==> config.mk <==
export PLATFORM = asap7
export DESIGN_NAME = ex_mem_reg
export DESIGN_NICKNAME = d
export VERILOG_FILES = /design/src/rtl/ex_mem_reg_pkg.sv /design/src/rtl/ex_mem_reg_entry.sv /design/src/rtl/ex_mem_reg.sv
export SDC_FILE = /design/constraint.sdc
export NUM_CORES = 1
export LEC_CHECK = 0
export BUFFER_PORTS_ARGS = -buffer_cell BUFx2_ASAP7_75t_R
export CORE_MARGIN = 1
export CORE_UTILIZATION = 26
export CORNER = BC
export DETAILED_ROUTE_END_ITERATION = 8
export PLACE_DENSITY_LB_ADDON = 0.1
export SLEW_MARGIN = 20
export SYNTH_ARGS = -nofsm -noshare
export SYNTH_HDL_FRONTEND = slang
export SYNTH_SLANG_ARGS = --single-unit
==> constraint.sdc <==
# times in ps, capacitances in fF
create_clock -name clk -period 195 [get_ports clk]
set_input_delay 29.25 -clock clk [delete_from_list [all_inputs] [get_ports clk]]
set_output_delay 29.25 -clock clk [all_outputs]
set_load 1 [all_outputs]
==> src/rtl/ex_mem_reg_pkg.sv <==
// ============================================================================
// ex_mem_reg_pkg : EX/MEM stage register state encodings and default widths.
// Revision 1.0
// ============================================================================
`default_nettype none

package ex_mem_reg_pkg;

  localparam int DEF_DATA_W = 32;
  localparam int DEF_REG_W  = 5;

  typedef enum logic [1:0] {
    EMPTY = 2'd0,
    ONE   = 2'd1,
    TWO   = 2'd2
  } exmem_state_t;

endpackage

`default_nettype wire

==> src/rtl/ex_mem_reg_entry.sv <==
// ============================================================================
// exmem_entry : payload register with load enable and synchronous clear.
// Revision 1.0
// ============================================================================
`default_nettype none

module exmem_entry #(
  parameter int W = 8
) (
  input  logic         clk,
  input  logic         reset,
  input  logic         clr,
  input  logic         load,
  input  logic [W-1:0] d,
  output logic [W-1:0] q
);

  logic [W-1:0] r_q;

  always_ff @(posedge clk) begin
    if (reset || clr) begin
      r_q <= '0;
    end else if (load) begin
      r_q <= d;
    end
  end

  assign q = r_q;

endmodule

`default_nettype wire

==> src/rtl/ex_mem_reg.sv <==
// ============================================================================
// ex_mem_reg : EX/MEM pipeline register as a 2-entry skid buffer with hazard
// detection. Forwarding outputs are live only when EXMEM_FORWARD_EN is defined.
// Revision 1.0
// ============================================================================
`default_nettype none

module ex_mem_reg
  import ex_mem_reg_pkg::*;
#(
  parameter int DATA_W = DEF_DATA_W,
  parameter int REG_W  = DEF_REG_W
) (
  input  logic              clk,
  input  logic              reset,
  input  logic              ex_valid,
  output logic              ex_ready,
  input  logic [DATA_W-1:0] ALUResult,
  input  logic [DATA_W-1:0] StoreData,
  input  logic [REG_W-1:0]  DestReg,
  input  logic              RegWrite,
  input  logic              MemRead,
  input  logic              MemWrite,
  input  logic              MemToReg,
  output logic              mem_valid,
  input  logic              mem_ready,
  output logic [DATA_W-1:0] M_ALUResult,
  output logic [DATA_W-1:0] M_StoreData,
  output logic [REG_W-1:0]  M_DestReg,
  output logic              M_RegWrite,
  output logic              M_MemRead,
  output logic              M_MemWrite,
  output logic              M_MemToReg,
  input  logic              flush,
  input  logic [REG_W-1:0]  SrcA,
  input  logic [REG_W-1:0]  SrcB,
  output logic              FwdA,
  output logic              FwdB,
  output logic [DATA_W-1:0] FwdData,
  output logic              LoadUse
);

  localparam int PW = 2 * DATA_W + REG_W + 4;

  exmem_state_t r_state;
  exmem_state_t w_next;
  logic         r_ex_ready;
  logic         w_accept;
  logic         w_retire;
  logic         w_head_load;
  logic         w_skid_load;
  logic         w_head_from_skid;
  logic [PW-1:0] w_in;
  logic [PW-1:0] w_head_d;
  logic [PW-1:0] w_head_q;
  logic [PW-1:0] w_skid_q;

  assign w_in = {ALUResult, StoreData, DestReg, RegWrite, MemRead, MemWrite, MemToReg};

  assign mem_valid = (r_state != EMPTY);
  assign ex_ready  = r_ex_ready;
  assign w_accept  = ex_valid && r_ex_ready;
  assign w_retire  = mem_valid && mem_ready;

  always_ff @(posedge clk) begin
    if (reset) begin
      r_state <= EMPTY;
    end else begin
      r_state <= w_next;
    end
  end

  // ex_ready is registered from the next state so mem_ready never reaches it combinationally.
  always_ff @(posedge clk) begin
    if (reset) begin
      r_ex_ready <= 1'b1;
    end else begin
      r_ex_ready <= (w_next != TWO);
    end
  end

  always_comb begin
    w_next           = r_state;
    w_head_load      = 1'b0;
    w_skid_load      = 1'b0;
    w_head_from_skid = 1'b0;
    case (r_state)
      EMPTY: begin
        if (w_accept) begin
          w_next      = ONE;
          w_head_load = 1'b1;
        end
      end
      ONE: begin
        if (w_accept && !w_retire) begin
          w_next      = TWO;
          w_skid_load = 1'b1;
        end else if (!w_accept && w_retire) begin
          w_next = EMPTY;
        end else if (w_accept && w_retire) begin
          w_head_load = 1'b1;
        end
      end
      TWO: begin
        if (w_retire) begin
          w_next           = ONE;
          w_head_load      = 1'b1;
          w_head_from_skid = 1'b1;
        end
      end
      default: w_next = EMPTY;
    endcase
    if (flush) begin
      w_next      = EMPTY;
      w_head_load = 1'b0;
      w_skid_load = 1'b0;
    end
  end

  assign w_head_d = w_head_from_skid ? w_skid_q : w_in;

  exmem_entry #(.W(PW)) u_head (
    .clk   (clk),
    .reset (reset),
    .clr   (flush),
    .load  (w_head_load),
    .d     (w_head_d),
    .q     (w_head_q)
  );

  exmem_entry #(.W(PW)) u_skid (
    .clk   (clk),
    .reset (reset),
    .clr   (flush),
    .load  (w_skid_load),
    .d     (w_in),
    .q     (w_skid_q)
  );

  assign {M_ALUResult, M_StoreData, M_DestReg,
          M_RegWrite, M_MemRead, M_MemWrite, M_MemToReg} = w_head_q;

  assign LoadUse = mem_valid && M_MemRead && (M_DestReg != '0) &&
                   ((M_DestReg == SrcA) || (M_DestReg == SrcB));

`ifdef EXMEM_FORWARD_EN
  // Loads are excluded: their data is not known until MEM, which LoadUse covers.
  assign FwdA    = mem_valid && M_RegWrite && !M_MemRead &&
                   (M_DestReg != '0) && (M_DestReg == SrcA);
  assign FwdB    = mem_valid && M_RegWrite && !M_MemRead &&
                   (M_DestReg != '0) && (M_DestReg == SrcB);
  assign FwdData = M_ALUResult;
`else
  assign FwdA    = 1'b0;
  assign FwdB    = 1'b0;
  assign FwdData = '0;
`endif

endmodule

`default_nettype wire

# After elaboration in Yosys (flattened, before gate mapping)
# Cells that the tools add are included.
[totals]
out_inout_bits = 110
regBits = 149
input_bits = 88
elab_cells = 42
[classes]
eq_ne = 5
n_reduce_logical = 15
muxes = 18
[ops]
columns = ["operator", "n"]
rows = [
  ["$mux W73", 1],
  ["$eq A5 B5 Y1", 2],
  ["$mux W1", 10],
  ["$mux W2", 5],
  ["$logic_and A1 B1 Y1", 8],
  ["$pmux W2 S3", 1],
  ["$reduce_bool A5 Y1", 1],
  ["$pmux W1 S3", 1],
  ["$eq A2 B1 Y1 const B", 1],
  ["$eq A2 B2 Y1 const B", 1],
  ["$logic_not A1 Y1", 2],
  ["$logic_not A2 Y1", 1],
  ["$logic_or A1 B1 Y1", 2],
  ["$ne A2 B2 Y1 const B", 1],
  ["$reduce_bool A2 Y1", 1],
]

# Depth between registers and ports, before layout
# Gate-level depths: netlist (run 1).
[logic_depth]
ltp_word = 8
mapped_depth = 7
ltp_nobuf = 4

# Cells and area by module
# From an unflattened synthesis (run 1), not the netlist that was laid out.
[hier_totals]
cells_unflattened = 1018
area_unflattened_um2 = 120.095
[modules_own_cells]
columns = ["module", "n_inst", "area_each_um2", "seq_area_each_um2", "cells_each"]
rows = [
  ["exmem_entry", 2, 48.333, 21.287, 389],
  ["ex_mem_reg", 1, 23.430, 0.875, 240],
]

# Least setup slack after synthesis (run 1)
# OpenSTA, ideal clock, no wires.
[synth_timing]
path_kind = "register to register"
startpoint = "reg r_state[1]"
endpoint = "reg u_skid.r_q[0] (netlist: u_skid.q[0])"
stages_incl_launch_ff = 7
t_arrival_ps = 166.6
slack_ps = 13.2
period_less_slack_ps = 181.8
path_buffers = 2
setup_time_ps = 15.2
required_time_ps = 179.8
path_cell_list = "DFFHQNx1 -> INVx1 -> OR5x1 -> BUFx3 -> BUFx4f -> NAND2x1 -> OA211x2"
[synth_between]
elab_chain_len = 7
word_cells_on_any_way = 8
cone_classes = "eq/ne (1); mux (3); reduce/logical (4)"
[synth_lines]
columns = ["element", "line", "source"]
rows = [
  ["start: declaration", "ex_mem_reg.sv:45", "exmem_state_t r_state;"],
  ["start signal: assignment", "ex_mem_reg.sv:69", "r_state <= w_next;"],
  ["$reduce_bool A2 Y1", "ex_mem_reg.sv:60", "assign mem_valid = (r_state != EMPTY);"],
  ["$logic_and A1 B1 Y1", "ex_mem_reg.sv:63", "assign w_retire = mem_valid && mem_ready;"],
  ["$logic_not A1 Y1", "ex_mem_reg.sv:95", "if (w_accept && !w_retire) begin"],
  ["$logic_and A1 B1 Y1", "ex_mem_reg.sv:95", ""],
  ["$mux W1", "ex_mem_reg.sv:95", ""],
  ["$mux W1 (*)", "ex_mem_reg.sv:87", "case (r_state)"],
  ["$mux W1 (*)", "ex_mem_reg.sv:113", "if (flush) begin"],
  ["end signal: assignment", "ex_mem_reg_entry.sv:22", "r_q <= '0;"],
  ["end signal: assignment", "ex_mem_reg_entry.sv:24", "r_q <= d;"],
  ["end: declaration", "ex_mem_reg_entry.sv:18", "logic [W-1:0] r_q;"],
]
# Mark *: on every way between the ends. The rest lies on a longest branch, timed or not.
# A chain may end at the register's enable or synchronous reset.

# Worst setup path after layout (run 1)
[layout_timing]
startpoint = "reg u_head.r_q[8] (netlist: u_head.q[8])"
endpoint = "out LoadUse"
[layout_between]
elab_chain_len = 3
word_cells_on_any_way = 6
cone_classes = "eq/ne (2); reduce/logical (4)"
[layout_lines]
columns = ["element", "line", "source"]
rows = [
  ["start: declaration", "ex_mem_reg_entry.sv:18", ""],
  ["start signal: assignment", "ex_mem_reg_entry.sv:22", ""],
  ["start signal: assignment", "ex_mem_reg_entry.sv:24", ""],
  ["$eq A5 B5 Y1 / $reduce_bool A5 Y1 (equally long branches)", "ex_mem_reg.sv:144, ex_mem_reg.sv:143", ""],
  ["$logic_or A1 B1 Y1 / $logic_and A1 B1 Y1 (equally long branches)", "ex_mem_reg.sv:144, ex_mem_reg.sv:143", ""],
  ["$logic_and A1 B1 Y1 (*)", "ex_mem_reg.sv:143", "assign LoadUse = mem_valid && M_MemRead && (M_DestReg != '0) &&"],
  ["end: declaration", "ex_mem_reg.sv:40", "output logic LoadUse"],
]
# Marked as above.

==> impl_metrics.ini, run 1 <==
[place]
globalplace.congestion = 0.5153
port_buffers = 163
dp_hpwl_um = 2195
place_area_um2 = 133.4

[cells_and_area]
diodes = 0
multi_input_comb_area_um2 = 66.15
regArea_um2 = 43.49
layout-area-overhead-vs-synth_pct = 41.53
nets = 1318
nFillCells = 2151
drive_gt1_frac = 0.5395
fin_util = 0.3716
design_area_um2 = 169.5

[power_and_ir_drop]
power.total_w = 0.003109
leakagePower_nw = 116.5
ir_drop_mv = 6.630
power.density_nw_per_um2 = 18350

[floorplan]
start_util = 0.2625
die_area_um2 = 550.4
core_um2 = 456.1
fp-row-count = 79
ios = 198
die_width_um = 23.46
die_y_um = 23.46

[clock_tree]
cts_buffers = 17
clock_sinks = 149
clk_path_buf_depth = 2
cts_tree = done
cts_root_buf = BUFx8
ctsHtreeMaxLevel = 4
clk_latency_ps = 61
clkSlewWorstSetupHoldPaths_ps = 10

[route]
wirelength_um = 3660
wl_per_cell_um = 2.618
dr_total_vias = 9670
via_per_inst = 6.917
antenna_left = 0
drtIter0Drc = 127
drtPass1Iterations = 4
drc = 0

[logic_synthesis]
ys_ff_latch = 149
synth.top_cell.area_share = 0.3628
ys_async_sr_fraction = 0
synth-seq-area-share = 0.3628
syn_area_um2 = 119.7
synthTopCellsByArea = DFFHQNx1 36%, AO31x2 14%, OA211x2 7.2%, AND5x1 7.0%, AND4x1 6.3%
syn_avg_cell_area_um2 = 0.1317
synth_most_common_cell = INVx1
synth_cell_type_count = 26
yosysWarnings = 1
yosys.area.top_type = DFFHQNx1
synthFlopType = DFFHQNx1
synth_commonest_cells = 155 x INVx1, 149 x DFFHQNx1, 103 x BUFx2
synthCells = 909

[global_routing]
first_global_vias = 8616
grtUsagem4 = 0.02175
grt.busiest_layer = M2
gr-usage-all-layers = 0.07270
grt_pass1_wl_um = 4976
grt_max_degree = 53
grt_overflow = 0
use_m2 = 0.1729
grtUsagem3 = 0.1356

[job]
drv_cap = 0

[setup_path]
rr_startpoint = r_state[0]
critPathCaptureType = primary output
r2r-end = u_head.q[7]
crit_type = register to primary output
cp_cell_sequence = XNOR2x2 > OR5x1 > AOI21x1 > BUFx3
crit_path_max_fanout = 3
worst_ep_arrival_time_ps = 194
crit_end = LoadUse
cp.buffers_inverters = 1
crit_start = u_head.q[8]
worst-path-stages = 4
critPathSlowestCell = DFFHQNx1
required_ps = 166
crit_family = flip-flops
cp_slowest_stage_delay_ps = 45
start_kind = register
r2r_cells = 10
rrSetupSlack_ps = -23

[timing]
max_freq_mhz = 4478
holdWs_ps = 3.630
fin_crit_sh = 1.145
final.setup.worst_slack_ps = -28.31
skew_ps = 4.436
rsz0062_at_grt = true
worst_pin_slew_ps = 103.7
min_period_ps = 223.3
setup-tns-final_ps = -1947
setup_viol = 147
final-max-slew-violation-count = 0
final-hold-violation-count = 0
relSlewSlack = 0.6760

[worst_hold_path]
hp-class = primary input to register

[run_status]
outcome = finished, violations left
violations = negative setup slack
[repair_timing]
action	4_1_cts	5_1_grt
setup buffers	5	20
pin swaps	3	71
gates cloned	0	31
hold endpoints to repair	135	10
hold buffers	120	10
gates resized for setup	10	179
setup endpoints to repair	2	107
[per-layer routing]
layer | wire length, um | part of all wire
M2 | 1635 | 0.45
M6 | 0 | 0
M7 | 0 | 0
M4 | 201 | 0.055
M5 | 147 | 0.040
M3 | 1675 | 0.46
[state kept, by name (all words and copies together) (netlist names)]
| register | flops |
|---|---|
| u_head.q | 73 |
| ex_ready | 1 |
| u_skid.q | 73 |
| r_state | 2 |
[where the power goes]
part / switching [W] / total (W) / internal [W]
clock network: 0.000520 / 0.00147 / 0.000953
registers: 0.00000909 / 0.00119 / 0.00118
logic: 0.000221 / 0.000443 / 0.000221
total: 0.000751 / 0.00311 / 0.00236
[worst min-delay path: stages]
cell	delay, ps
BUFx2	10
BUFx2	13
OA211x2	21
[layout make-up]
cell class,count,share of cell area
tie cells,34,0.008775
flip-flops and latches,149,0.2566
repair buffers,406,0.2366
clock inverters,2,0.0008603
clock buffers,27,0.03923
multi-input cells,467,0.3903
inverters,155,0.04043
well taps,158,0.02719
[logic make-up after synthesis]
| logic type | Yosys count | synth area share |
|---|---|---|
| xor+xnor | 10 | 0.01339 |
| buf+inv | 292 | 0.1534 |
| compound gates | 227 | 0.2738 |
| flops | 149 | 0.3628 |
| other cells | 1 | 0.0003653 |
| simple gates | 230 | 0.1962 |
[worst min-delay path by stage]
stage	cells past startpoint	end	start	slack [ps]
after global routing	3	u_skid.q[34]	StoreData[25]	0.7
after detailed placement	2	u_head.q[37]	u_head.q[37]	52
after CTS	3	u_skid.q[54]	ALUResult[13]	0.01
final	3	u_skid.q[43]	ALUResult[2]	4
after floorplan	2	u_head.q[37]	reset	38
after global placement	2	u_head.q[37]	u_head.q[37]	52
[metrics by stage]
stage | cells | worst slack, ps
finish | 1398 | -28.31
global route | 1398 | -34.84
CTS | 1339 | -34.27
detailed placement | 1185 | 4.748
global placement | 1185 | 5.351
floorplan | 942 | 13.21
[cells in the final DEF, fill, tap and decap left out, types with 2 or more instances in the layout]
cell type | netlist | routed
AND5x2 | 0 | 39
AO21x1 | 73 | 73
BUFx4 | 0 | 3
BUFx2 | 103 | 295
AND5x1 | 72 | 33
XNOR2x2 | 10 | 10
OA211x2 | 74 | 74
INVx1 | 155 | 151
AND4x1 | 74 | 74
NAND2x1 | 74 | 51
BUFx12 | 0 | 3
BUFx3 | 10 | 30
OR5x1 | 3 | 2
DFFHQNx1 | 149 | 146
INVx2 | 0 | 3
DFFHQNx2 | 0 | 3
TIELOx1 | 1 | 34
BUFx6f | 14 | 42
BUFx4f | 10 | 8
AOI21x1 | 3 | 3
INVx3 | 0 | 3
NOR2x2 | 1 | 2
AO31x2 | 72 | 72
OA21x2 | 3 | 3
BUFx12f | 0 | 34
BUFx16f | 0 | 17
NAND2x2 | 0 | 23
Power figures use the tool's default switching activity.
==> inputs of run 2 (changes only) <==
ABC_AREA = 1   (was unset)
HOLD_SLACK_MARGIN = 5.0   (was unset)
==> run 2 against run 1 <==
  * Hold slack gained 2.5 ps
  * Power increased by 20%
  * The flow still finishes with violations (negative setup slack)
  * First-iteration DRC count down 24%
  * Critical endpoint unchanged
  * Register-to-register slack better by 20 ps
==> impl_metrics.ini, run 2 <==
[logic_synthesis]
yosys.area.top_type = DFFHQNx1
yosysWarnings = 1
syn_area_um2 = 136.6
ys_ff_latch = 149
synth.top_cell.area_share = 0.3180
synthCells = 1110
synth_most_common_cell = NOR2x1
synth-seq-area-share = 0.3180
synthFlopType = DFFHQNx1
synthTopCellsByArea = DFFHQNx1 32%, NOR2x1 19%, OAI21x1 13%, NAND3x1 8.8%, NAND2x2 7.6%
synth_cell_type_count = 26
ys_async_sr_fraction = 0
synth_commonest_cells = 302 x NOR2x1, 152 x INVx1, 149 x DFFHQNx1, 148 x OAI21x1, 80 x NAND2x1
syn_avg_cell_area_um2 = 0.1231

[clock_tree]
ctsHtreeMaxLevel = 4
cts_buffers = 17
clk_latency_ps = 61
cts_root_buf = BUFx8
clk_path_buf_depth = 2
clkSlewWorstSetupHoldPaths_ps = 10
cts_tree = done
clock_sinks = 149

[worst_hold_path]
min_from = StoreData[17]
hp-class = primary input to register

[timing]
max_freq_mhz = 4747
fin_crit_sh = 1.080
final-hold-violation-count = 0
final.setup.worst_slack_ps = -15.66
rsz0062_at_grt = true
final-max-slew-violation-count = 0
skew_ps = 5.441
setup_viol = 34
worst_pin_slew_ps = 97.31
holdWs_ps = 6.084
relSlewSlack = 0.6959
min_period_ps = 210.7

[route]
drc = 0
wirelength_um = 3469
wl_per_cell_um = 2.075
dr_total_vias = 9527
drtPass1Iterations = 3
via_per_inst = 5.698
antenna_left = 0
drtIter0Drc = 97

[cells_and_area]
final_cell_mix = 344 x BUFx2, 288 x NOR2x1, 152 x INVx1
nFillCells = 2620
nets = 1579
final_common_cell = BUFx2
drive_gt1_frac = 0.3850
design_area_um2 = 183.4
layout-area-overhead-vs-synth_pct = 34.25
diodes = 0

[setup_path]
crit_path_max_fanout = 4
crit_type = register to primary output
crit_start = u_head.q[5]
critPathCaptureType = primary output
start_kind = register
rr_startpoint = r_state[1]
rrSetupSlack_ps = -3
required_ps = 166
worst_ep_arrival_time_ps = 181

[floorplan]
core_um2 = 519.3
ios = 198
fp-row-count = 84
die_width_um = 24.92
start_util = 0.2631
die_y_um = 24.92
die_area_um2 = 621.1

[global_routing]
first_global_vias = 9450
grt_overflow = 0
grt_max_degree = 74
gr-usage-all-layers = 0.06646
grt_pass1_wl_um = 5008

[place]
port_buffers = 163
place_area_um2 = 153.0
globalplace.congestion = 0.5186
dp_hpwl_um = 2235

[power_and_ir_drop]
ir_drop_mv = 8.279
power.density_nw_per_um2 = 20260
leakagePower_nw = 124.6
power.total_w = 0.003716

[job]
drv_cap = 0

[run_status]
outcome = finished, violations left
violations = negative setup slack
run 2: per-stage QoR:
stage	worst slack (ps)	setup TNS, ps	util	std cells
final	-15.66	-63.41	0.3532	1672
after global routing	-26.56	-457.7	0.3532	1672
after CTS	-22.23	-22.23	0.3384	1642
after detailed placement	-1.311	-6.972	0.2946	1428
after global placement	0.8893	0	0.2946	1428
after floorplan	15.55	0	-	1143
run 2: cells by family (layout without fill, tap and decap cells):
kind of cell    Yosys count  in the layout  share of synthesized area
xor+xnor                 10             10                    0.01174
flops                   149            149                     0.3180
compound gates          154            154                     0.1311
buf+inv                 261            622                     0.1235
simple gates            535            535                     0.4154
other cells               1             34                  0.0003202
run 2: what timing repair did:
item | 4_1_cts | 5_1_grt
pin swaps | 6 | 25
hold buffers | 180 | 2
endpoints found under the hold margin | 147 | 2
gates cloned | 0 | 14
endpoints found under the setup margin | 2 | 73
resized for setup | 3 | 74
setup buffers | 2 | 14
run 2: final cells by class:
type | count | area (um2) | share of cell area
tap | 168 | 4.899 | 0.02671
clock buffer | 29 | 9.229 | 0.05032
clock inverter | 3 | 0.2187 | 0.001192
multi-input combinational | 699 | 77.57 | 0.4229
inverter | 155 | 6.911 | 0.03768
tie | 34 | 1.487 | 0.008109
sequential | 149 | 43.51 | 0.2372
timing repair inverter | 1 | 0.08748 | 0.0004770
timing repair buffer | 434 | 39.50 | 0.2154
run 2: critical path, stage by stage, from the launching register on:
cell      delay, ps
DFFHQNx1         48
XNOR2x2          29
NOR2x1           10
NAND3x1           8
AOI21x1           9
BUFx3            13
run 2: routing by layer:
metal | part of all wire | GRT usage | wire length, um
M5 | 0.035 | 0.02167 | 122
M6 | 0 | 0 | 0
M3 | 0.49 | 0.1318 | 1686
M4 | 0.052 | 0.02585 | 180
M2 | 0.43 | 0.1451 | 1478
M7 | 0 | 0 | 0
run 2: worst paths after layout:
check / to / cells after the start
worst max register to register: u_head.q[72] / 9
worst min-delay path: u_head.q[26] / 6
worst max-delay path: LoadUse / 5
worst min register to register: u_head.q[28] / 3
run 2: where the power goes:
part | total (W) | leakage (nW) | switching (W) | internal, W
registers | 0.00120 | 24.6 | 0.00000897 | 0.00119
logic | 0.000554 | 90.5 | 0.000299 | 0.000255
clock network | 0.00196 | 9.48 | 0.000580 | 0.00138
total | 0.00372 | 125 | 0.000888 | 0.00283
==> inputs of run 3 (changes only) <==
==> constraint.sdc (replaced) <==
# times in ps, capacitances in fF
create_clock -name clk -period 195 [get_ports clk]
set_input_delay 9.75 -clock clk [delete_from_list [all_inputs] [get_ports clk]]
set_output_delay 9.75 -clock clk [all_outputs]
set_load 1 [all_outputs]
==> run 3 against run 2 <==
  * The run still ends with negative setup slack unresolved
  * Power decreased by 2.0%
  * Non-clock buffer count grew 165
  * Wire length fell by 2.1%
  * Clock power decreased by 7%
  * First-iteration DRC count down 36%
  * Sequential cell count did not move
  * Critical path depth rose by 1
  * Clock-buffer cell count shrank 4
  * Clock skew grew 12 ps
  * Die area stayed put
  * Sequential share of layout area fell by 1.7 points
  * Via count grew 6.9%
  * Highest routed layer unchanged
==> impl_metrics.ini, run 3 (synthesized netlist as in run 2, its figures left out) <==
[run_status]
outcome = finished, violations left
violations = negative setup slack

[route]
drtPass1Iterations = 3
drtIter0Drc = 62
dr_total_vias = 10189
wirelength_um = 3396
wl_per_cell_um = 1.850
antenna_left = 0
via_per_inst = 5.550
drc = 0

[clock_tree]
clkSlewWorstSetupHoldPaths_ps = 11
clock_sinks = 149
cts_buffers = 17
clk_path_buf_depth = 2
clk_latency_ps = 72
ctsHtreeMaxLevel = 4
cts_tree = done
cts_root_buf = BUFx8

[cells_and_area]
final_common_cell = BUFx2
final_cell_mix = 479 x BUFx2, 269 x NOR2x1, 152 x INVx1
layout-area-overhead-vs-synth_pct = 44.48
drive_gt1_frac = 0.4550
design_area_um2 = 197.4
nets = 1743
fin_util = 0.3801
diodes = 0

[worst_hold_path]
hp-class = primary input to register

[timing]
final-max-slew-violation-count = 0
skew_ps = 17.80
min_period_ps = 291.4
final.setup.worst_slack_ps = -96.35
max_freq_mhz = 3432
setup-tns-final_ps = -3526
relSlewSlack = 0.03541
worst_pin_slew_ps = 308.7
rsz0062_at_grt = true
final-hold-violation-count = 0
fin_crit_sh = 1.494
setup_viol = 75

[power_and_ir_drop]
power.density_nw_per_um2 = 18450
leakagePower_nw = 136.4
power.total_w = 0.003642
ir_drop_mv = 7.184

[global_routing]
grt_max_degree = 74
first_global_vias = 9831
grt_pass1_wl_um = 5045
gr-usage-all-layers = 0.06615
grt_overflow = 0

[setup_path]
worst_ep_arrival_time_ps = 346
cp.buffers_inverters = 2
required_ps = 249
cp_cell_sequence = INVx2 > AOI21x1 > NOR3x2 > BUFx24 > OAI21x1 > NOR2x1
start_kind = register
crit_path_max_fanout = 73
critPathCaptureType = register
crit_type = register to register
cp_slowest_stage_delay_ps = 53
rrSetupSlack_ps = -96
crit_family = compound AO/OA/AOI/OAI gates
critPathSlowestCell = DFFHQNx2

[place]
globalplace.congestion = 0.5161
place_area_um2 = 153.3
port_buffers = 163
dp_hpwl_um = 2194
preCtsSetupSlack_ps = -7.991

[floorplan]
die_width_um = 24.92
fp-row-count = 84
die_y_um = 24.92
start_util = 0.2631
die_area_um2 = 621.1
ios = 198
core_um2 = 519.3

[job]
drv_cap = 0
## run 3: cell types whose count changed in the layout (fill, tap and decap cells not counted), sizes merged
cell     delta
BUF       +161
CKINVDC     +1
INV         +2
## run 3: metal layers
metal  wire length [um]  up-vias  track usage
M5                  136        0      0.02408
M6                    0        0            0
M2                 1421     5366       0.1410
M7                    0        -            0
M1                    -     4365            -
M4                  180      130      0.02459
M3                 1659      328       0.1330
## run 3: cell type report
cell class                 instances  area, um2
clock buffer                      25      7.873
clock inverter                     7     0.9331
fill                            2635      321.9
inverter                         155      6.867
multi-input combinational        699      78.48
sequential                       149      43.49
tap                              168      4.899
tie                               34      1.487
timing repair buffer             599      53.35
## run 3: worst paths after layout
check | start | to | cells after the start
max | r_state[1] | u_head.q[63] | 6
min | StoreData[18] | u_head.q[27] | 8
max reg2reg | r_state[1] | u_head.q[63] | 6
min reg2reg | u_head.q[62] | u_head.q[62] | 3
## run 3: worst register-to-register path: stages (launching register included)
cell and delay (ps):
DFFHQNx2 53, INVx2 12, AOI21x1 18, NOR3x2 19, BUFx24 28, OAI21x1 133
NOR2x1 15
## run 3: report_power, final
| group | internal [W] | total, W | switching, W | leakage, nW |
|---|---|---|---|---|
| registers | 0.00119 | 0.00120 | 0.00000972 | 24.6 |
| logic | 0.000306 | 0.000618 | 0.000312 | 103 |
| clock network | 0.00121 | 0.00182 | 0.000610 | 8.55 |
## run 3: stage by stage
stage	hold slack, ps	cells
6_report	7.127	1836
5_1_grt	5.423	1836
4_1_cts	-12.93	1748
3_5_place_dp	29.57	1422
3_3_place_gp	29.95	1422
2_1_floorplan	14.20	1143
## run 3: repair_timing
item,4_1_cts,5_1_grt
pin swaps,8,58
hold buffers,293,40
gates resized for setup,5,104
endpoints found under the hold margin,149,52
endpoints found under the setup margin,51,125
cloned,0,12
setup buffers,1,42
